`src/rtl/mc_controller_pkg.sv`:
```
// mc_controller_pkg: shared definitions for the multi-cycle MIPS controller.
// Holds the FSM state encodings, opcode/funct constants, datapath select
// encodings and the instruction-class type produced by mc_decode.
package mc_controller_pkg;

    typedef enum logic [3:0] {
        FETCH  = 4'd0,
        DCD    = 4'd1,
        EXE_R  = 4'd2,
        EXE_I  = 4'd3,
        MEMADR = 4'd4,
        MEM_RD = 4'd5,
        MEM_WR = 4'd6,
        WB_ALU = 4'd7,
        WB_MEM = 4'd8,
        BRANCH = 4'd9,
        JUMP   = 4'd10
    } state_t;

    typedef enum logic [3:0] {
        CLS_ILLEGAL,
        CLS_R_ALU,
        CLS_I_ALU,
        CLS_LOAD,
        CLS_STORE,
        CLS_BRANCH,
        CLS_JMP,
        CLS_JAL,
        CLS_JR
    } instr_cls_t;

    // Opcodes
    localparam logic [5:0] OP_RTYPE = 6'b000000;
    localparam logic [5:0] OP_ORI   = 6'b001101;
    localparam logic [5:0] OP_LUI   = 6'b001111;
    localparam logic [5:0] OP_ADDIU = 6'b001001;
    localparam logic [5:0] OP_LW    = 6'b100011;
    localparam logic [5:0] OP_SW    = 6'b101011;
    localparam logic [5:0] OP_BEQ   = 6'b000100;
    localparam logic [5:0] OP_J     = 6'b000010;
    localparam logic [5:0] OP_JAL   = 6'b000011;

    // R-type funct codes
    localparam logic [5:0] FN_ADDU  = 6'b100001;
    localparam logic [5:0] FN_SUBU  = 6'b100011;
    localparam logic [5:0] FN_SLT   = 6'b101010;
    localparam logic [5:0] FN_JR    = 6'b001000;

    // Datapath select encodings
    localparam logic [1:0] REGDST_RT    = 2'd0;
    localparam logic [1:0] REGDST_RD    = 2'd1;
    localparam logic [1:0] REGDST_RA    = 2'd2;
    localparam logic [1:0] MEM2REG_ALU  = 2'd0;
    localparam logic [1:0] MEM2REG_RAM  = 2'd1;
    localparam logic [1:0] MEM2REG_PC   = 2'd2;
    localparam logic [1:0] NPC_SEL_PC4  = 2'd0;
    localparam logic [1:0] NPC_SEL_BR   = 2'd1;
    localparam logic [1:0] NPC_SEL_J    = 2'd2;
    localparam logic [1:0] NPC_SEL_REG  = 2'd3;
    localparam logic [1:0] EXTOP_ZERO   = 2'd0;
    localparam logic [1:0] EXTOP_SIGN   = 2'd1;
    localparam logic [1:0] EXTOP_HIGH   = 2'd2;
    localparam logic [2:0] ALUOP_ADD    = 3'd0;
    localparam logic [2:0] ALUOP_SUB    = 3'd1;
    localparam logic [2:0] ALUOP_OR     = 3'd2;
    localparam logic [2:0] ALUOP_SLT    = 3'd3;
    localparam logic       ALUSRC_B     = 1'b0;
    localparam logic       ALUSRC_EXT   = 1'b1;

    // Decoder result: instruction class plus the ALU/EXT controls that the
    // EXE and WB_ALU phases apply for ALU-class instructions.
    typedef struct packed {
        instr_cls_t cls;
        logic [2:0] aluop;
        logic [1:0] extop;
    } dec_t;

endpackage

```
`src/rtl/mc_controller_if.sv`:
```
// mc_controller_if: controller <-> datapath signal bundle.
//   IR fields : opcode, funct          (datapath -> controller)
//   status    : Zero, MemRdy           (datapath -> controller)
//   strobes   : PCWr, IRWr, RegWr, MemWr, MemRd, MemTO
//   selects   : ALUSrc, RegDst, Mem2Reg, NPCSel, EXTOp, ALUOp
//   debug     : State
// master = controller side, slave = datapath side.
interface mc_controller_if;
    logic [5:0] opcode;
    logic [5:0] funct;
    logic       Zero;
    logic       MemRdy;
    logic       PCWr;
    logic       IRWr;
    logic       RegWr;
    logic       MemWr;
    logic       MemRd;
    logic       ALUSrc;
    logic [1:0] RegDst;
    logic [1:0] Mem2Reg;
    logic [1:0] NPCSel;
    logic [1:0] EXTOp;
    logic [2:0] ALUOp;
    logic       MemTO;
    logic [3:0] State;

    modport master (
        input  opcode, funct, Zero, MemRdy,
        output PCWr, IRWr, RegWr, MemWr, MemRd, ALUSrc, RegDst, Mem2Reg,
               NPCSel, EXTOp, ALUOp, MemTO, State
    );

    modport slave (
        output opcode, funct, Zero, MemRdy,
        input  PCWr, IRWr, RegWr, MemWr, MemRd, ALUSrc, RegDst, Mem2Reg,
               NPCSel, EXTOp, ALUOp, MemTO, State
    );
endinterface

```
`src/rtl/mc_controller_decode.sv`:
```
// mc_decode: combinational opcode/funct -> instruction class decoder.
//   i_opcode : IR[31:26]
//   i_funct  : IR[5:0]
//   o_dec    : class (R_ALU, I_ALU, LOAD, STORE, BRANCH, JMP, JAL, JR,
//              ILLEGAL) plus ALUOp/EXTOp for the ALU classes
module mc_decode
    import mc_controller_pkg::*;
(
    input  logic [5:0] i_opcode,
    input  logic [5:0] i_funct,
    output dec_t       o_dec
);

    always_comb begin
        o_dec.cls   = CLS_ILLEGAL;
        o_dec.aluop = ALUOP_ADD;
        o_dec.extop = EXTOP_ZERO;
        case (i_opcode)
            OP_RTYPE: begin
                case (i_funct)
                    FN_ADDU: begin o_dec.cls = CLS_R_ALU; o_dec.aluop = ALUOP_ADD; end
                    FN_SUBU: begin o_dec.cls = CLS_R_ALU; o_dec.aluop = ALUOP_SUB; end
                    FN_SLT:  begin o_dec.cls = CLS_R_ALU; o_dec.aluop = ALUOP_SLT; end
                    FN_JR:   o_dec.cls = CLS_JR;
                    default: o_dec.cls = CLS_ILLEGAL;
                endcase
            end
            OP_ORI: begin
                o_dec.cls   = CLS_I_ALU;
                o_dec.aluop = ALUOP_OR;
                o_dec.extop = EXTOP_ZERO;
            end
            // rs is $0 for lui, so OR passes the shifted immediate through
            OP_LUI: begin
                o_dec.cls   = CLS_I_ALU;
                o_dec.aluop = ALUOP_OR;
                o_dec.extop = EXTOP_HIGH;
            end
            OP_ADDIU: begin
                o_dec.cls   = CLS_I_ALU;
                o_dec.aluop = ALUOP_ADD;
                o_dec.extop = EXTOP_SIGN;
            end
            OP_LW:   o_dec.cls = CLS_LOAD;
            OP_SW:   o_dec.cls = CLS_STORE;
            OP_BEQ:  o_dec.cls = CLS_BRANCH;
            OP_J:    o_dec.cls = CLS_JMP;
            OP_JAL:  o_dec.cls = CLS_JAL;
            default: o_dec.cls = CLS_ILLEGAL;
        endcase
    end

endmodule

```
`src/rtl/mc_controller.sv`:
```
// mc_controller: Moore FSM sequencing the multi-cycle MIPS datapath.
//   clk, rst : clock, synchronous active-high reset
//   mc       : mc_controller_if.master (IR fields, Zero, MemRdy in;
//              write strobes, mux selects, MemTO and State out)
// MEM_WAIT_MAX bounds the MEM-phase stall; 0 disables the timeout.
module mc_controller
    import mc_controller_pkg::*;
#(
    parameter int unsigned MEM_WAIT_MAX = 15
) (
    input  logic            clk,
    input  logic            rst,
    mc_controller_if.master mc
);

    // Wait counter is 4 bits, so larger limits clamp to its saturation value.
    localparam logic [3:0] WAIT_LIM = (MEM_WAIT_MAX > 15) ? 4'd15 : 4'(MEM_WAIT_MAX);
    localparam bit         TO_EN    = (MEM_WAIT_MAX != 0);

    state_t     r_state;
    state_t     w_next;
    logic [3:0] r_wait_cnt;
    dec_t       w_dec;
    logic       w_in_mem;
    logic       w_timeout;

    logic       w_pcwr, w_irwr, w_regwr, w_memwr, w_memrd, w_memto, w_alusrc;
    logic [1:0] w_regdst, w_mem2reg, w_npcsel, w_extop;
    logic [2:0] w_aluop;

    mc_decode u_decode (
        .i_opcode (mc.opcode),
        .i_funct  (mc.funct),
        .o_dec    (w_dec)
    );

    assign w_in_mem  = (r_state == MEM_RD) || (r_state == MEM_WR);
    // MemRdy in the limit cycle wins: the access completes instead.
    assign w_timeout = TO_EN && w_in_mem && !mc.MemRdy && (r_wait_cnt == WAIT_LIM);

    always_ff @(posedge clk) begin
        if (rst) begin
            r_state    <= FETCH;
            r_wait_cnt <= '0;
        end else begin
            r_state <= w_next;
            if (w_in_mem && !mc.MemRdy && !w_timeout)
                r_wait_cnt <= (r_wait_cnt == 4'hF) ? r_wait_cnt : r_wait_cnt + 4'd1;
            else
                r_wait_cnt <= '0;
        end
    end

    always_comb begin
        w_next = r_state;
        case (r_state)
            FETCH: w_next = DCD;
            DCD: begin
                case (w_dec.cls)
                    CLS_R_ALU:                  w_next = EXE_R;
                    CLS_I_ALU:                  w_next = EXE_I;
                    CLS_LOAD, CLS_STORE:        w_next = MEMADR;
                    CLS_BRANCH:                 w_next = BRANCH;
                    CLS_JMP, CLS_JAL, CLS_JR:   w_next = JUMP;
                    default:                    w_next = FETCH;
                endcase
            end
            EXE_R, EXE_I: w_next = WB_ALU;
            MEMADR:       w_next = (w_dec.cls == CLS_STORE) ? MEM_WR : MEM_RD;
            MEM_RD: begin
                if (mc.MemRdy)      w_next = WB_MEM;
                else if (w_timeout) w_next = FETCH;
            end
            MEM_WR: begin
                if (mc.MemRdy || w_timeout) w_next = FETCH;
            end
            default: w_next = FETCH;
        endcase
    end

    always_comb begin
        w_pcwr    = 1'b0;
        w_irwr    = 1'b0;
        w_regwr   = 1'b0;
        w_memwr   = 1'b0;
        w_memrd   = 1'b0;
        w_memto   = 1'b0;
        w_alusrc  = ALUSRC_B;
        w_regdst  = REGDST_RT;
        w_mem2reg = MEM2REG_ALU;
        w_npcsel  = NPC_SEL_PC4;
        w_extop   = EXTOP_ZERO;
        w_aluop   = ALUOP_ADD;
        case (r_state)
            FETCH: begin
                w_pcwr = 1'b1;
                w_irwr = 1'b1;
            end
            // WB_ALU shares the EXE decode so the ALU result stays stable
            // while the GPR write commits.
            EXE_R, EXE_I, WB_ALU: begin
                w_alusrc = (w_dec.cls == CLS_I_ALU) ? ALUSRC_EXT : ALUSRC_B;
                w_extop  = w_dec.extop;
                w_aluop  = w_dec.aluop;
                w_regdst = (w_dec.cls == CLS_R_ALU) ? REGDST_RD : REGDST_RT;
                w_regwr  = (r_state == WB_ALU);
            end
            MEMADR, MEM_RD, MEM_WR, WB_MEM: begin
                w_alusrc = ALUSRC_EXT;
                w_extop  = EXTOP_SIGN;
                w_aluop  = ALUOP_ADD;
                w_memrd  = (r_state == MEM_RD);
                w_memwr  = (r_state == MEM_WR);
                w_memto  = w_timeout;
                if (r_state == WB_MEM) begin
                    w_regwr   = 1'b1;
                    w_mem2reg = MEM2REG_RAM;
                end
            end
            BRANCH: begin
                w_aluop  = ALUOP_SUB;
                w_npcsel = NPC_SEL_BR;
                w_pcwr   = mc.Zero;
            end
            JUMP: begin
                w_pcwr = 1'b1;
                case (w_dec.cls)
                    CLS_JR:  w_npcsel = NPC_SEL_REG;
                    CLS_JAL: begin
                        w_npcsel  = NPC_SEL_J;
                        w_regwr   = 1'b1;
                        w_regdst  = REGDST_RA;
                        w_mem2reg = MEM2REG_PC;
                    end
                    default: w_npcsel = NPC_SEL_J;
                endcase
            end
            default: ;
        endcase
        if (rst) begin
            w_pcwr    = 1'b0;
            w_irwr    = 1'b0;
            w_regwr   = 1'b0;
            w_memwr   = 1'b0;
            w_memrd   = 1'b0;
            w_memto   = 1'b0;
            w_alusrc  = 1'b0;
            w_regdst  = '0;
            w_mem2reg = '0;
            w_npcsel  = '0;
            w_extop   = '0;
            w_aluop   = '0;
        end
    end

    assign mc.PCWr    = w_pcwr;
    assign mc.IRWr    = w_irwr;
    assign mc.RegWr   = w_regwr;
    assign mc.MemWr   = w_memwr;
    assign mc.MemRd   = w_memrd;
    assign mc.MemTO   = w_memto;
    assign mc.ALUSrc  = w_alusrc;
    assign mc.RegDst  = w_regdst;
    assign mc.Mem2Reg = w_mem2reg;
    assign mc.NPCSel  = w_npcsel;
    assign mc.EXTOp   = w_extop;
    assign mc.ALUOp   = w_aluop;
    assign mc.State   = r_state;

endmodule

```
`src/flat_wrapper.sv`:
```
// flat-port wrapper written by rule: the top's interface ports become plain ports
module mc_controller_flat import mc_controller_pkg::*;
#(
    parameter int unsigned MEM_WAIT_MAX = 15
)
  (clk, rst, mc_opcode, mc_funct, mc_Zero, mc_MemRdy, mc_PCWr, mc_IRWr, mc_RegWr, mc_MemWr, mc_MemRd, mc_ALUSrc, mc_RegDst, mc_Mem2Reg, mc_NPCSel, mc_EXTOp, mc_ALUOp, mc_MemTO, mc_State);
  mc_controller_if mc_i ();
  input  logic clk;
  input  logic rst;
  input wire logic [$bits(mc_i.opcode)-1:0] mc_opcode;
  input wire logic [$bits(mc_i.funct)-1:0] mc_funct;
  input wire logic [$bits(mc_i.Zero)-1:0] mc_Zero;
  input wire logic [$bits(mc_i.MemRdy)-1:0] mc_MemRdy;
  output wire logic [$bits(mc_i.PCWr)-1:0] mc_PCWr;
  output wire logic [$bits(mc_i.IRWr)-1:0] mc_IRWr;
  output wire logic [$bits(mc_i.RegWr)-1:0] mc_RegWr;
  output wire logic [$bits(mc_i.MemWr)-1:0] mc_MemWr;
  output wire logic [$bits(mc_i.MemRd)-1:0] mc_MemRd;
  output wire logic [$bits(mc_i.ALUSrc)-1:0] mc_ALUSrc;
  output wire logic [$bits(mc_i.RegDst)-1:0] mc_RegDst;
  output wire logic [$bits(mc_i.Mem2Reg)-1:0] mc_Mem2Reg;
  output wire logic [$bits(mc_i.NPCSel)-1:0] mc_NPCSel;
  output wire logic [$bits(mc_i.EXTOp)-1:0] mc_EXTOp;
  output wire logic [$bits(mc_i.ALUOp)-1:0] mc_ALUOp;
  output wire logic [$bits(mc_i.MemTO)-1:0] mc_MemTO;
  output wire logic [$bits(mc_i.State)-1:0] mc_State;
  assign mc_i.opcode = mc_opcode;
  assign mc_i.funct = mc_funct;
  assign mc_i.Zero = mc_Zero;
  assign mc_i.MemRdy = mc_MemRdy;
  assign mc_PCWr = mc_i.PCWr;
  assign mc_IRWr = mc_i.IRWr;
  assign mc_RegWr = mc_i.RegWr;
  assign mc_MemWr = mc_i.MemWr;
  assign mc_MemRd = mc_i.MemRd;
  assign mc_ALUSrc = mc_i.ALUSrc;
  assign mc_RegDst = mc_i.RegDst;
  assign mc_Mem2Reg = mc_i.Mem2Reg;
  assign mc_NPCSel = mc_i.NPCSel;
  assign mc_EXTOp = mc_i.EXTOp;
  assign mc_ALUOp = mc_i.ALUOp;
  assign mc_MemTO = mc_i.MemTO;
  assign mc_State = mc_i.State;
  mc_controller #(.MEM_WAIT_MAX(MEM_WAIT_MAX)) u_core (.clk(clk), .rst(rst), .mc(mc_i));
endmodule
```
`config.mk`:
```
export PLATFORM = ihp-sg13g2
export DESIGN_NAME = mc_controller_flat
export DESIGN_NICKNAME = d
export VERILOG_FILES = /design/src/rtl/mc_controller_pkg.sv /design/src/rtl/mc_controller_if.sv /design/src/rtl/mc_controller_decode.sv /design/src/rtl/mc_controller.sv /design/src/flat_wrapper.sv
export SDC_FILE = /design/constraint.sdc
export NUM_CORES = 1
export LEC_CHECK = 0
export ABC_CLOCK_PERIOD_IN_PS = 2000
export BUFFER_PORTS_ARGS = -buffer_cell sg13g2_buf_1
export CAP_MARGIN = 20
export CORE_UTILIZATION = 25
export CTS_CLUSTER_DIAMETER = 100
export DETAILED_ROUTE_END_ITERATION = 8
export PLACE_DENSITY = 0.52
export SETUP_SLACK_MARGIN = 0.02
export SYNTH_ARGS = -nofsm -noshare
export SYNTH_HDL_FRONTEND = slang
export SYNTH_SLANG_ARGS = --single-unit
```
`constraint.sdc`:
```
create_clock -name clk -period 2 [get_ports clk]
set_clock_uncertainty 0.1 [all_clocks]
set_input_delay 0.2 -clock clk [delete_from_list [all_inputs] [get_ports clk]]
set_output_delay 0.2 -clock clk [all_outputs]
set_load 0.02 [all_outputs]
```
# ---- Word-level counts from Yosys, hierarchy flattened
# Memory sizes are Yosys's and may differ from the RTL's.
# Index checks and enable logic that the tools add are counted.
dict set report op_classes {
  add_sub_neg 1
  multipliers 0
  n_div 0
  n_lt_le_gt_ge 0
  eq_ne 30
  shift 0
  mux 41
  bitwise 1
  reduce_logical 18
}
# op n
set ops {}
lappend ops {{$eq 6x6->1 const B} 5}
lappend ops {{$pmux 4 s7} 1}
lappend ops {{$eq 4x3->1 const B} 6}
lappend ops {{$eq 6x4->1 const B} 4}
lappend ops {{$pmux 2 s2} 6}
lappend ops {{$pmux 4 s6} 1}
lappend ops {{$eq 4x4->1 const B} 5}
lappend ops {{$mux 1} 17}
lappend ops {{$eq 4x2->1 const B} 3}
lappend ops {{$eq 6x2->1 const B} 2}
lappend ops {{$mux 2} 6}
lappend ops {{$mux 4} 3}
lappend ops {{$pmux 3 s2} 2}
lappend ops {{$reduce_or 3->1} 3}
lappend ops {{$eq 4x1->1 const B} 2}
lappend ops {{$pmux 4 s2} 1}
lappend ops {{$reduce_or 2->1} 4}
lappend ops {{$eq 6x3->1 const B} 1}
lappend ops {{$logic_not 6->1} 1}
lappend ops {{$add 4x1->4 const B} 1}
lappend ops {{$logic_not 4->1} 1}
lappend ops {{$pmux 1 s2} 2}
lappend ops {{$reduce_or 4->1} 1}
lappend ops {{$logic_and 1x1->1} 3}
lappend ops {{8 further kinds} 10}
dict set report word_totals {
  ff_bits 8
  latch_bits 0
  ram_bits 0
  romBits 64
  out_inout_bits 22
  word_cells 94
  n_memories 1
}
# memory depth width rd rd_clocked_by_memory_dff write_ports line_no
set mem_list {}
lappend mem_list {{(name not given)} 16 4 1 0 0 mc_controller.sv:59} ;# case (w_dec.cls)

# ---- Longest topological paths before layout
# Gate-level depths: netlist of run 1.
dict set report logic_depth {
  word_depth 8
  mapped_depth 7
  ltp_nobuf 5
}

# ---- Hierarchy
# A second synthesis of run 1 with hierarchy kept.
dict set report hier_totals {
  cells_unflattened 152
  area_unflattened_um2 1783.5
}
# mod n_inst cells_per_inst area_per_inst_um2 seq_area_each_um2
set by_module_without_submodules {}
lappend by_module_without_submodules {mc_controller 1 115 1437.0 391.9}
lappend by_module_without_submodules {mc_decode 1 37 346.5 0.0}

# ---- Least setup slack after synthesis of run 1
# OpenSTA, ideal clock, no wires.
dict set report synth_path {
  kind {register -> output}
  startpoint {reg u_core.r_state[1], in the netlist u_core.mc.State[1]}
  endpoint {out mc_ALUOp[0]}
  t_arrival_ns 1.016
  required_ns 1.700
  setup_slack_ns 0.684
  stages_incl_launch_ff 7
  path_buffers 1
  path_cell_list {dfrbpq_1 buf_8 inv_2 or4_1 inv_1 nand4_1 o21ai_1}
}
dict set report synth_between {
  elab_chain_len 4
  word_cells_on_any_way 7
  cone_classes {eq/ne: 4; mux: 2; reduce/logical: 1}
}
# item line_no
set synth_rtl {}
lappend synth_rtl {{from (decl)} mc_controller.sv:20} ;# state_t r_state;
lappend synth_rtl {{from (signal assigned)} mc_controller.sv:46} ;# r_state <= w_next;
lappend synth_rtl {{$eq 4x2->1 / $eq 4x3->1 (equally long branches)} mc_controller.sv:94} ;# case (r_state)
lappend synth_rtl {{$reduce_or 3->1} mc_controller.sv:94}
lappend synth_rtl {{$pmux 3 s2 *} mc_controller.sv:94}
lappend synth_rtl {{$mux 3 *} mc_controller.sv:140} ;# if (rst) begin
lappend synth_rtl {{to (decl)} flat_wrapper.sv:24} ;# output wire logic [$bits(mc_i.ALUOp)-1:0] mc_ALUOp;
# Mark *: on every way between the ends. The rest lies on a longest branch, timed or not.

# ---- Worst setup path in the final report of run 1
# Ends and elaborated chain as after synthesis.

==> metrics list, run 1 <==
* Run status: completed
* TritonCTS Buffers: 3
- Routability-driven placement congestion ratio: 0.557
- Fmax: 651 MHz
- The min-delay analysis places its worst path in the category input pin to register.
- The via count of the first global-routing pass came to 1003.
* Largest area contributor in the synthesized netlist: dfrbpq_1
- After detailed routing, the wire length on Metal2 is about 1800 µm.
- The clock reaches the later pin of the worst-skew pair after 0.16 ns.
* # hold bufs at CTS: 0
- Pins over their fanout limit: 0
- Prior to clock tree synthesis, the placed netlist has a worst setup slack of 0.553 ns.
* Mapped Avg Cell Area: 12.1 µm²
- Total track usage: 4.19%
- Power density over the cells: 213 nW/µm²
- Maximum single-stage delay on the critical path: 0.25 ns
- In the finished design, the share of the clock period the worst path needs comes to 76.8%.
- Clock-pin slew reported for the worst setup and hold paths after clock tree synthesis: about 0.030 ns
- Horizontal die dimension: 114 µm
* Antenna Nets Post-Route: 0
* CP top delay family: simple AND/OR/NAND/NOR gates
* Number of distinct library cells after synthesis: 33
- Initial antenna violation count: 0
- Yosys Warn Count: 1
- Headroom to the max-slew limit: 91.0%
* Number of cells upsized or downsized after cts: 0
* Port-buffer cells: 36
- Initial Utilization: 26.3%
* Total number of vias: 975
- Grt total ovfl: 0
- The number of antenna diodes in the final layout is 0.
- Number of buffers on the longest clock path: 2
- TritonCTS built the clock tree.
- Pin slew with the least headroom to its limit: 0.226 ns
* Buffers & Inverters on Critical Path: 3
* DP HPWL: between 3000 and 4000 µm
- For the final routed database, the setup TNS stands at 0 ns.
- Wire length of the first global-routing pass: 5990 µm
- Metal3 wire length: 1960 µm
* Number of standard-cell rows in the floorplan: 20
- The worst setup path is of the register to output port kind.
* Top cell type's share of synthesized area: 25.2%
- Cell chosen for the clock root: buf_4
* Post-layout worst setup margin: approximately 0.46 ns
- Total Routed Length: 3830 µm
- P&R area growth vs syn: 20.1%
- Cell chain of the critical path: inv_2, or4_1, inv_1, nand4_1, o21ai_1, buf_1
* Metal4 layer wire length in the routed design: 30 µm
- Fin crit period: 1.54 ns
- Static leakage: 251 nW
- Ranked by total cell area, the synthesized netlist is headed by dfrbpq_1 (25%), nor2_1 (8.9%), nand2_1 (4.7%).
* Die outline height: 114 µm
* H-Tree Level Count: 1
- Dividing the detail-routed via count by the number of cells gives ~5.7.
* Full die area: 13000 µm²
* Cells after synthesis: approximately 130
* Number of detailed-routing iterations run before antenna repair: 4
- The final number of hold-violating endpoints is 0.
- Drt initial violations: approximately 60
- Setup repair after global routing left no endpoint under its margin.
- Number of filler instances in the final layout: 430
- Tapcells: 0
- Number of clock sinks seen by CTS: 8
* Number of synthesized register bits: 8
- Slowest CP cell: or4_1
- Prevailing post-synth register cell: dfrbpq_1
- Along the worst path, the maximum fanout reaches 5.
- Area of the mapped netlist: 1550 µm²
* # DRC: 0
- Entering global routing, the biggest net connects 9 pins.
- Data on the critical path is required at its endpoint by between 1.5 and 2 ns.
- Max-cap violations in this run came to 0.
- Worst ir drop on vdd: 0.667 mV
- Kind of start point of the critical path: register
- STA classifies the critical path endpoint as an output port.
- Number of max-slew violations in the final report: 0
- Most frequent cells after synthesis: nor2_1 (19), nand2_1 (10), dfrbpq_1 (8)
- Ports placed on the boundary: 38
* Top-count cell post-synth: nor2_1
* Worst EP arrival: 1.24 ns
- Portion of the post-synthesis area used by sequential elements: around 25%
- Post-CTS setup buffers: 0
* Detailed-route wire length per cell: 22.3 µm
- The detailed router used layers up to and including Metal4.
* Core region area: 5910 µm²
* Proportion of layout cells with a drive suffix above 1: 4.65%
- The final layout contains 190 nets.
- Number of endpoints failing setup at the final stage: 0
## layer usage
metal	global-route usage (%)	vias to the layer above
Metal1	-	531
Metal5	0	-
Metal2	9.44	435
Metal4	0	0
Metal3	7.51	9
## per-stage QoR
stage          total power, mW  cells  utilization [%]  area [µm²]  hold WS (ns)
6_report                 0.397    172             31.6        1870         0.175
5_1_grt                  0.416    172             31.6        1870         0.203
4_1_cts                  0.400    172             31.6        1870         0.174
3_5_place_dp             0.310    169             30.8        1820         0.214
3_3_place_gp             0.309    169             30.8        1820         0.204
2_1_floorplan            0.282    136                -        1610         0.182
## layout make-up
class                   instances  area [µm²]  area share (%)
clock buffers                   3        43.5            2.33
inverters                       7        39.9            2.14
repair buffers                 40         290            15.5
multi-input cells             105        1040            55.5
tie cells                       9        65.3            3.50
flip-flops and latches          8         392            21.0
## layout by cell type, fill, tap and decap left out
master    synthesis  final
buf_1             3     40
nor2_1           19     19
nand2_1          10     10
dfrbpq_1          8      8
tiehi             1      8
nor2b_1           7      7
a21oi_1           7      7
o21ai_1           7      7
inv_1             6      6
nor4_1            6      6
nor3_1            6      6
nand4_1           5      5
or2_1             4      4
and2_1            4      4
nand2b_1          3      3
nand3_1           3      3
xnor2_1           3      3
xor2_1            3      3
a22oi_1           3      3
buf_4             0      3
nor3_2            2      2
or4_1             2      2
mux2_1            2      2
nand3b_1          2      2
a221oi_1          2      2
inv_2             1      1
nor2b_2           1      1
nor2_2            1      1
or3_1             1      1
and3_1            1      1
a21o_1            1      1
tielo             1      1
## power breakdown
part           switching (mW)  internal, mW  total [mW]
Combinational          0.0505        0.0302      0.0808
Clock                  0.0340        0.0547      0.0890
Sequential            0.00513         0.222       0.227
## state kept, by name (all words and copies together) (netlist names)
signal	flops
u_core.mc.State	4
u_core.r_wait_cnt	4
## worst register-to-register path, stage delays in order, from the launching register on
cell and delay [ns]:
dfrbpq_1 0.25, buf_1 0.18, nand3b_1 0.25, nor4_1 0.21
nor4_1 0.10, a221oi_1 0.14
## logic make-up (layout without fill, tap and decap cells)
family / Yosys count / after routing / share of synthesized area (%)
compound gates: 20 / 20 / 12.9
xor+xnor: 6 / 6 / 5.60
buf+inv: 14 / 50 / 7.24
flops: 8 / 8 / 25.2
mux: 2 / 2 / 2.33
other cells: 2 / 9 / 0.934
simple gates: 77 / 77 / 45.7
## path summary, 6_finish.rpt
| kind | from | end | slack [ns] | cells past startpoint |
|---|---|---|---|---|
| worst max-delay path | u_core.mc.State[1] | mc_ALUOp[0] | 0.46 | 6 |
| worst max register to register | u_core.mc.State[0] | u_core.mc.State[1] | 0.63 | 5 |
| worst min-delay path | mc_MemRdy | u_core.mc.State[3] | 0.18 | 3 |
| worst min register to register | u_core.r_wait_cnt[0] | u_core.r_wait_cnt[0] | 0.22 | 1 |
Note: power is estimated with default switching activity, not from simulation.
==> run 2, diff against run 1 <==
--- a/config.mk
+++ b/config.mk
@@ -5,13 +5,14 @@
 export SDC_FILE = /design/constraint.sdc
 export NUM_CORES = 1
 export LEC_CHECK = 0
-export ABC_CLOCK_PERIOD_IN_PS = 2000
+export ABC_AREA = 1
+export ABC_CLOCK_PERIOD_IN_PS = 1400
 export BUFFER_PORTS_ARGS = -buffer_cell sg13g2_buf_1
 export CAP_MARGIN = 20
 export CORE_UTILIZATION = 25
 export CTS_CLUSTER_DIAMETER = 100
 export DETAILED_ROUTE_END_ITERATION = 8
-export PLACE_DENSITY = 0.52
+export PLACE_DENSITY = 0.54
 export SETUP_SLACK_MARGIN = 0.02
 export SYNTH_ARGS = -nofsm -noshare
 export SYNTH_HDL_FRONTEND = slang
==> constraint.sdc (replaced) <==
create_clock -name clk -period 1.4 [get_ports clk]
set_clock_uncertainty 0.1 [all_clocks]
set_input_delay 0.14 -clock clk [delete_from_list [all_inputs] [get_ports clk]]
set_output_delay 0.14 -clock clk [all_outputs]
set_load 0.02 [all_outputs]
==> run 2 against run 1 <==
  * Via count is 6.6% lower
  * Largest cell class unchanged
  * Sequential share of layout area decreased by 0.15 points
  * Synthesized cell count is 6.2% higher
==> metrics list, run 2 <==
- The net count of the finished layout was 203 (was 190).
- Worst R2R Start: u_core.mc.State[2] (was u_core.mc.State[0])
- The design area is 1910 µm² (was 1870 µm²).
- The count of port buffers added during placement came to 36 (unchanged).
* Most frequent cells after synthesis: inv_1 (24), nor2_1 (21), nand2_1 (16) (was nor2_1 (19), nand2_1 (10), dfrbpq_1 (8))
* Proportion of layout cells with a drive suffix above 1: 20.5% (was 4.65%)
- Most utilized layer in the global route result: Metal2 (unchanged)
* Antenna Nets Post-Route: 0 (unchanged)
* Metal3 wire length: 1730 µm (was 1960 µm)
- Antenna diodes: 0 (unchanged)
- The flip-flop cell with the highest count after synthesis is dfrbpq_1 (unchanged).
* Fin cells: 185 (was 172)
- Horizontal die dimension: 113 µm (was 114 µm)
- Total number of vias: 911 (was 975)
- Most frequent standard cell in the layout excluding fill and tap cells: buf_1 (unchanged)
- Pin count of the biggest net entering global routing: 8 (was 9)
* Worst ir drop on vdd: 1.28 mV (was 0.667 mV)
- The final worst-path setup slack is 0.0729 ns (was 0.465 ns).
- Based on the critical path, the design can be clocked at up to 754 MHz.
* Metal2 routed wirelength after detailed routing: 1770 µm (was 1840 µm)
- The Metal4 capacity usage during global routing came to 0% (unchanged).
- R2R Setup Slk: 0.21 ns (was 0.63 ns)
- The max capacitance violation total is 0 (unchanged).
- Number of max-slew violations in the final report: 0 (unchanged)
* Pin slew with the least headroom to its limit: 0.205 ns (was 0.226 ns)
* Worst EP arrival: 1.09 ns (was 1.24 ns)
- The share of the synthesized area in the top cell type came to 26.0% (was 25.2%).
- The startpoint of the worst hold path was mc_MemRdy (unchanged).
- Endpoint of the worst-slack reg-to-reg timing path: u_core.r_wait_cnt[2] (was u_core.mc.State[1])
* Kind of start point of the critical path: register (unchanged)
* Slowest CP cell: dfrbpq_2 (was or4_1)
- Number of standard-cell rows in the floorplan: 20 (unchanged)
- The worst-case hold path end point was u_core.mc.State[3] (unchanged).
* Placed Area: 1820 µm² (about the same)
* Core region area: 5840 µm² (was 5910 µm²)
* Maximum single-stage delay on the critical path: 0.22 ns (was 0.25 ns)
- The register bit count reported by yosys was 8 (unchanged).
- The kind of critical path is register to output port (unchanged).
* Initial antenna violation count: 0 (unchanged)
- Total track usage: 4.04% (was 4.19%)
- Fin crit period: 1.33 ns
- Clock-pin slew reported for the worst setup and hold paths after clock tree synthesis: 0.04 ns (was 0.03 ns)
* Metal2 track demand over resource in global routing: 9.85% (was 9.44%)
* CP max FO: 6 (was 5)
- Finished Core Util: 32.6% (was 31.6%)
* Critical path data required time: 1.16 ns (was 1.70 ns)
- Ports placed on the boundary: 38 (unchanged)
* Portion of the clock cycle consumed by the worst path in the final layout: 94.8%
* Final total power: 565 µW (was 397 µW)
* Tapcells: 0 (unchanged)
- Number of filler instances in the final layout: 444 (was 430)
* Buffers & Inverters on Critical Path: 2 (was 3)
* Power density over the cells: 296 nW/µm² (was 213 nW/µm²)
- # DRC: 0 (unchanged)
- The relative max-transition margin is 91.8% (was 91.0%).
* Largest area contributor in the synthesized netlist: dfrbpq_1 (unchanged)
* Static leakage: 243 nW (was 251 nW)
* Drt initial violations: 47 (was 61)
- The CTS buffer count is 3 (unchanged).
- CTS tree: done (unchanged)
- Portion of the post-synthesis area used by sequential elements: 26.0% (was 25.2%)
- Total Neg Setup Slack: 0 ns (unchanged)
- RSZ-0062 raised after global routing: true (was false).
- The number of optimization iterations in the first detailed-route pass came to 4 (unchanged).
- H-Tree Level Count: 1 (unchanged)
- Most area-consuming cells after synthesis: dfrbpq_1 (26%), nor2_1 (10%), inv_1 (8.7%) (was dfrbpq_1 (25%), nor2_1 (8.9%), nand2_1 (4.7%))
* Total Routed Length: 3500 µm (was 3830 µm)
* DP HPWL: 3040 µm (was 3320 µm)
- Cell chosen for the clock root: buf_4 (unchanged)
* Grt total ovfl: 0 (unchanged)
- Wire length of the first global-routing pass: 5820 µm (was 5990 µm)
- Top-count cell post-synth: inv_1 (was nor2_1)
- Full die area: 12700 µm² (was 13000 µm²)
- The via count of the first global-routing pass was 1008 (was 1003).
- Number of clock sinks seen by CTS: 8 (unchanged)
* Number of buffers on the longest clock path: 2 (unchanged)
- The Metal3 capacity usage during global routing was 6.68% (was 7.51%).
- Worst min path class: input pin to register (unchanged)
* Routability-driven placement congestion ratio: 0.506 (was 0.557)
- Cells after synthesis: 137 (was 129)
- Commonest cells after routing, fill and taps aside: buf_1 (39), inv_1 (22), nor2_1 (19) (was buf_1 (40), nor2_1 (19), nand2_1 (10)).
- Pins over their fanout limit: 0 (unchanged)
- The total setup violations reported at the end of the flow was 0 (unchanged).
* Area of the mapped netlist: 1510 µm² (was 1550 µm²)
- The layout-stage area growth over the synthesis result is 26.5% (was 20.1%).
* Worst-case hold slack: 0.0801 ns (was 0.175 ns)
* CP top delay family: simple AND/OR/NAND/NOR gates (unchanged)
* Initial Utilization: 25.8% (was 26.3%)
* Cell depth of the worst flop-to-flop path: 7 (was 5)
- The cell count of the worst hold path was 3 (unchanged).
- Insertion delay of the later-clocked pin in the worst-skew pair: 0.17 ns (was 0.16 ns)
* Metal4 layer wire length in the routed design: 0 µm (was 30 µm)
- Critical path endpoint category: output port (unchanged)
- Mapped Avg Cell Area: 11.0 µm² (was 12.1 µm²)
- Run status: completed (unchanged).
- The height of the die was 113 µm (was 114 µm).
- Detailed-route wire length per cell: 18.9 µm (was 22.3 µm)
- Yosys Warn Count: 1 (unchanged)
* Number of distinct library cells after synthesis: 29 (was 33)
- Cell chain of the critical path: nor2_1, inv_1, nor3_1, a21oi_1, o21ai_1, buf_1 (was inv_2, or4_1, inv_1, nand4_1, o21ai_1, buf_1).
* Count of final hold-check violations: 0 (unchanged)
- The minimum setup slack after placement is 0.146 ns (was 0.553 ns).
- The total placed cells including tap cells is 180 (was 169).
* Via-to-Cell Ratio: 4.92 (was 5.67)
run 2: cell count changes in the layout (fill, tap and decap cells not counted), moves of 4 or more:
cell / before / now
inv_1: 6 / 22
nor2b_1: 7 / 1
nor4_1: 6 / 2
nor2_2: 1 / 5
nand2_1: 10 / 16
nand4_1: 5 / 1
nor3_1: 6 / 10
inv_2: 1 / 5
nand2_2: 0 / 9
or2_1: 4 / 0
a21oi_2: 0 / 4
run 2: logic make-up (layout without fill, tap and decap cells):
logic type             Yosys count  after routing  synth area share, %
and+or+nand+nor                 78             78                 47.5
DFF                              8              8                 26.0
buffers and inverters           31             72                 12.4
other                            2              9                0.963
AOI/OAI and AO/OA               18             18                 13.1
run 2: where the power goes:
group          internal (mW)  switching (mW)
Combinational         0.0347          0.0693
Clock                 0.0784          0.0566
Sequential             0.319         0.00668
Total                  0.432           0.133
run 2: repair_timing:
item	CTS	global route
pin swaps	0	2
setup endpoints to repair	8	12
setup buffers	0	2
resized for setup	3	7
hold buffers	0	0
run 2: worst reg2reg max path: stages (launching register included):
cell and delay, ns:
dfrbpq_1 0.23, nand2_2 0.13, a21oi_2 0.10, nand3b_1 0.12, buf_1 0.10, nor2_2 0.09
nand2_2 0.11, nor3_2 0.08
run 2: worst max path at each step:
stage | from | endpoint | slack (ns) | cells past startpoint
2_1_floorplan | u_core.mc.State[1] | mc_RegWr | 0.1 | 7
3_3_place_gp | u_core.mc.State[1] | mc_ALUOp[0] | 0.13 | 5
3_5_place_dp | u_core.mc.State[1] | mc_ALUOp[0] | 0.15 | 5
4_1_cts | u_core.mc.State[3] | mc_RegWr | 0.02 | 10
5_1_grt | u_core.mc.State[1] | mc_ALUSrc | -0.01 | 6
6_report | u_core.mc.State[1] | mc_ALUSrc | 0.07 | 6
run 2: per-layer routing:
layer	part of all wire, %	vias up
Metal2	50	386
Metal3	50	0
Metal4	0	0
Metal1	-	525
Metal5	0	-
run 2: final cells by class:
type | instances | area, µm² | share of cell area, %
Tie cell | 9 | 65.3 | 3.43
Clock buffer | 3 | 43.5 | 2.28
Inverter | 28 | 167 | 8.75
Sequential cell | 8 | 397 | 20.8
Multi-Input combinational cell | 96 | 933 | 48.9
Timing Repair Buffer | 41 | 301 | 15.8
==> run 3, diff against run 2 <==
==> constraint.sdc (replaced) <==
create_clock -name clk -period 1.4 [get_ports clk]
set_clock_uncertainty 0.1 [all_clocks]
set_input_delay 0.14 -clock clk [delete_from_list [all_inputs] [get_ports clk]]
set_output_delay 0.14 -clock clk [all_outputs]
set_load 0.05 [all_outputs]
==> run 3 against run 2 <==
  * Largest cell class unchanged
  * Power grew 6.1%
  * Final area grew 9.0%
  * First-iteration DRC count grew 47%
==> metrics list, run 3 (same netlist as run 2, synthesis figures left out) <==
- Run status: completed (unchanged)
- H-Tree Level Count: 1 (unchanged)
- Fin crit period: 1.30 ns (was 1.33 ns)
* Worst setup timing slack at the placement stage: 0.164 ns (was 0.146 ns)
* Pin count of the biggest net entering global routing: 7 (was 8)
- The required time reported for the critical path endpoint came to 1.16 ns (about the same).
- Metal2 routed wirelength after detailed routing: 1830 µm (was 1770 µm)
- Kind of start point of the critical path: register (unchanged)
* Worst ir drop on vdd: 1.67 mV (was 1.28 mV)
- The length of routed Metal4 wiring was 21 µm (was 0 µm).
- Grt total ovfl: 0 (unchanged)
* R2R Setup Slk: 0.26 ns (was 0.21 ns)
- Commonest cells after routing, fill and taps aside: buf_1 (33), inv_1 (21), nor2_1 (18) (was buf_1 (39), inv_1 (22), nor2_1 (19))
- Worst hold path depth: 3 (unchanged)
- Worst setup path startpoint: u_core.mc.State[0] (was u_core.mc.State[1])
* Total Routed Length: 3530 µm (was 3500 µm)
- The total placed cells including tap cells is 181 (was 180).
- Most common cell on crit path: nor2_1
* Total track usage: 3.87% (was 4.04%)
- Port-buffer cells: 36 (unchanged)
- The CTS tree is done (unchanged).
- The worst-case hold path end point was u_core.mc.State[3] (unchanged).
* Initial Utilization: 25.8% (unchanged)
* Buffers & Inverters on Critical Path: 3 (was 2)
- CP max FO: 6 (unchanged)
- The placed standard-cell area is 1960 µm² (was 1820 µm²).
* # hold bufs at CTS: 0 (unchanged)
- Most frequent standard cell in the layout excluding fill and tap cells: buf_1 (unchanged)
* P&R area growth vs syn: 37.9% (was 26.5%)
- The number of optimization iterations in the first detailed-route pass came to 4 (unchanged).
- The slew at the pin closest to its max-slew limit is 0.224 ns (was 0.205 ns).
* Max Used Layer: Metal4 (was Metal3)
- The insertion delay to the later sink of the worst-skew pair is 0.16 ns (was 0.17 ns).
- Critical path endpoint category: output port (unchanged)
- Antenna Nets Post-Route: 0 (unchanged)
* Number of endpoints failing setup at the final stage: 0 (unchanged)
- RSZ-0062 raised after global routing: true (unchanged).
- Initial antenna violation count: 0 (unchanged)
* Count of final hold-check violations: 0 (unchanged)
- Horizontal die dimension: 113 µm (unchanged)
* Routability-driven placement congestion ratio: 0.526 (was 0.506)
- The sum of internal, switching and leakage power is 600 µW (was 565 µW).
- Maximum single-stage delay on the critical path: 0.23 ns (was 0.22 ns)
- The final worst-path setup slack is 0.101 ns (was 0.0729 ns).
- The Metal3 wirelength from detailed routing was 1680 µm (was 1730 µm).
- The reg-to-reg startpoint was u_core.mc.State[0] (was u_core.mc.State[2]).
* Proportion of layout cells with a drive suffix above 1: 28.7% (was 20.5%)
- Portion of the clock cycle consumed by the worst path in the final layout: 92.8% (was 94.8%)
* Detailed-route wire length per cell: 18.8 µm (was 18.9 µm)
- Wire length of the first global-routing pass: 5750 µm (was 5820 µm)
* Core region area: 5840 µm² (unchanged)
- The count of routing violations after the opening detailed-route iteration was 69 (was 47).
* Antenna diodes: 0 (unchanged)
- The max capacitance violation total came to 0 (unchanged).
- The buffer cell driving the clock tree root is buf_4 (unchanged).
- The via count of the first global-routing pass was 980 (was 1008).
* Cell depth of the worst flop-to-flop path: 7 (unchanged)
- The number of remaining DRC errors came to 0 (unchanged).
* Via-to-Cell Ratio: 5.15 (was 4.92)
* Worst EP arrival: 1.06 ns (was 1.09 ns)
* Fin cells: 188 (was 185)
- Worst min path class: input pin to register (unchanged)
- Share of total power consumed by net switching: 25.6% (was 23.5%)
* Static leakage: 239 nW (was 243 nW)
- Number of max-slew violations in the final report: 0 (unchanged)
- Number of buffers on the longest clock path: 2 (unchanged)
- Headroom to the max-slew limit: 91.1% (was 91.8%)
- Clock-pin slew reported for the worst setup and hold paths after clock tree synthesis: 0.04 ns (about the same)
- The kind of cell adding the most delay to the critical path is buffers and inverters (was simple AND/OR/NAND/NOR gates).
- The vias after detailed routing was 969 (was 911).
* Logic gate share of total power: 21.9% (was 18.4%)
- The design area came to 2080 µm² (was 1910 µm²).
- Worst-case hold slack: 0.0790 ns (was 0.0801 ns)
* Number of clock sinks seen by CTS: 8 (unchanged)
- The fraction of the core area covered by cells at the end of the flow is 35.6% (was 32.6%).
* Cell chain of the critical path: inv_1, nor2_1, inv_1, nor2_1, a221oi_1, nor2_1, buf_2 (was nor2_1, inv_1, nor3_1, a21oi_1, o21ai_1, buf_1)
- The reported net switching power is 153 µW (was 133 µW).
* Endpoint of the worst-slack reg-to-reg timing path: u_core.mc.State[1] (was u_core.r_wait_cnt[2])
* Slowest CP cell: dfrbpq_2 (unchanged)
* Post-layout net count: 205 (was 203)
- Category of the critical setup timing path: register to output port (unchanged)
- Share of power burned in the clock network: 23.6% (was 23.9%)
- Number of standard-cell rows in the floorplan: 20 (unchanged)
* Full die area: 12700 µm² (unchanged)
* Die outline height: 113 µm (unchanged)
- The number of well taps came to 0 (unchanged).
- Pins over their fanout limit: 0 (unchanged)
- The number of top-level design ports came to 38 (unchanged).
* Power density over the cells: 288 nW/µm² (was 296 nW/µm²)
- The internal power consumption was 446 µW (was 432 µW).
- Relative contribution of sequential cells to total power: 54.5% (was 57.7%)
- Worst hold path startpoint: mc_MemRdy (unchanged)
- The accumulated negative setup slack is 0 ns (unchanged).
* Fmax: 770 MHz (was 754 MHz)
* TritonCTS Buffers: 3 (unchanged)
- DP HPWL: 3050 µm (was 3040 µm)
-- run 3: changes by cell type in the layout (fill, tap and decap cells not counted), sizes merged --
cell,delta
buf,+3
-- run 3: timing repair --
action,CTS,global route
setup endpoints to repair,1,11
setup buffers,0,3
pin swaps,0,3
gates resized for setup,1,10
-- run 3: how the worst max path moves through the flow --
stage | endpoint | depth (start not counted) | slack (ns)
final | mc_PCWr | 7 | 0.10
after global routing | mc_ALUOp[0] | 7 | 0.004
after CTS | mc_ALUOp[0] | 6 | 0.04
after detailed placement | mc_RegWr | 9 | 0.16
after global placement | mc_RegWr | 9 | 0.14
after floorplan | mc_RegWr | 9 | -0.1
-- run 3: worst register-to-register path, delay by kind of cell (launching register included) --
| kind | cells | stage delay (ns) |
|---|---|---|
| flops | 1 | 0.22 |
| buf+inv | 2 | 0.16 |
| simple gates | 4 | 0.48 |
| compound gates | 1 | 0.07 |
-- run 3: per-layer routing --
metal	vias up	GRT usage (%)
Metal3	8	6.42
Metal4	0	0
Metal2	430	9.43
Metal1	531	-
Metal5	-	0
-- run 3: power groups by stage --
stage          clock network (mW)  logic [mW]  registers, mW
2_1_floorplan                   0      0.0751          0.340
3_3_place_gp                    0       0.128          0.330
3_5_place_dp                    0       0.127          0.330
4_1_cts                     0.145       0.127          0.327
5_1_grt                     0.154       0.144          0.328
6_report                    0.141       0.131          0.327
-- run 3: layout make-up --
| type | instances | area, µm² |
|---|---|---|
| Inverter | 28 | 169 |
| Clock buffer | 4 | 50.8 |
| Fill cell | 422 | 3760 |
| Multi-Input combinational cell | 96 | 956 |
| Tie cell | 9 | 65.3 |
| Sequential cell | 8 | 399 |
| Timing Repair Buffer | 43 | 439 |
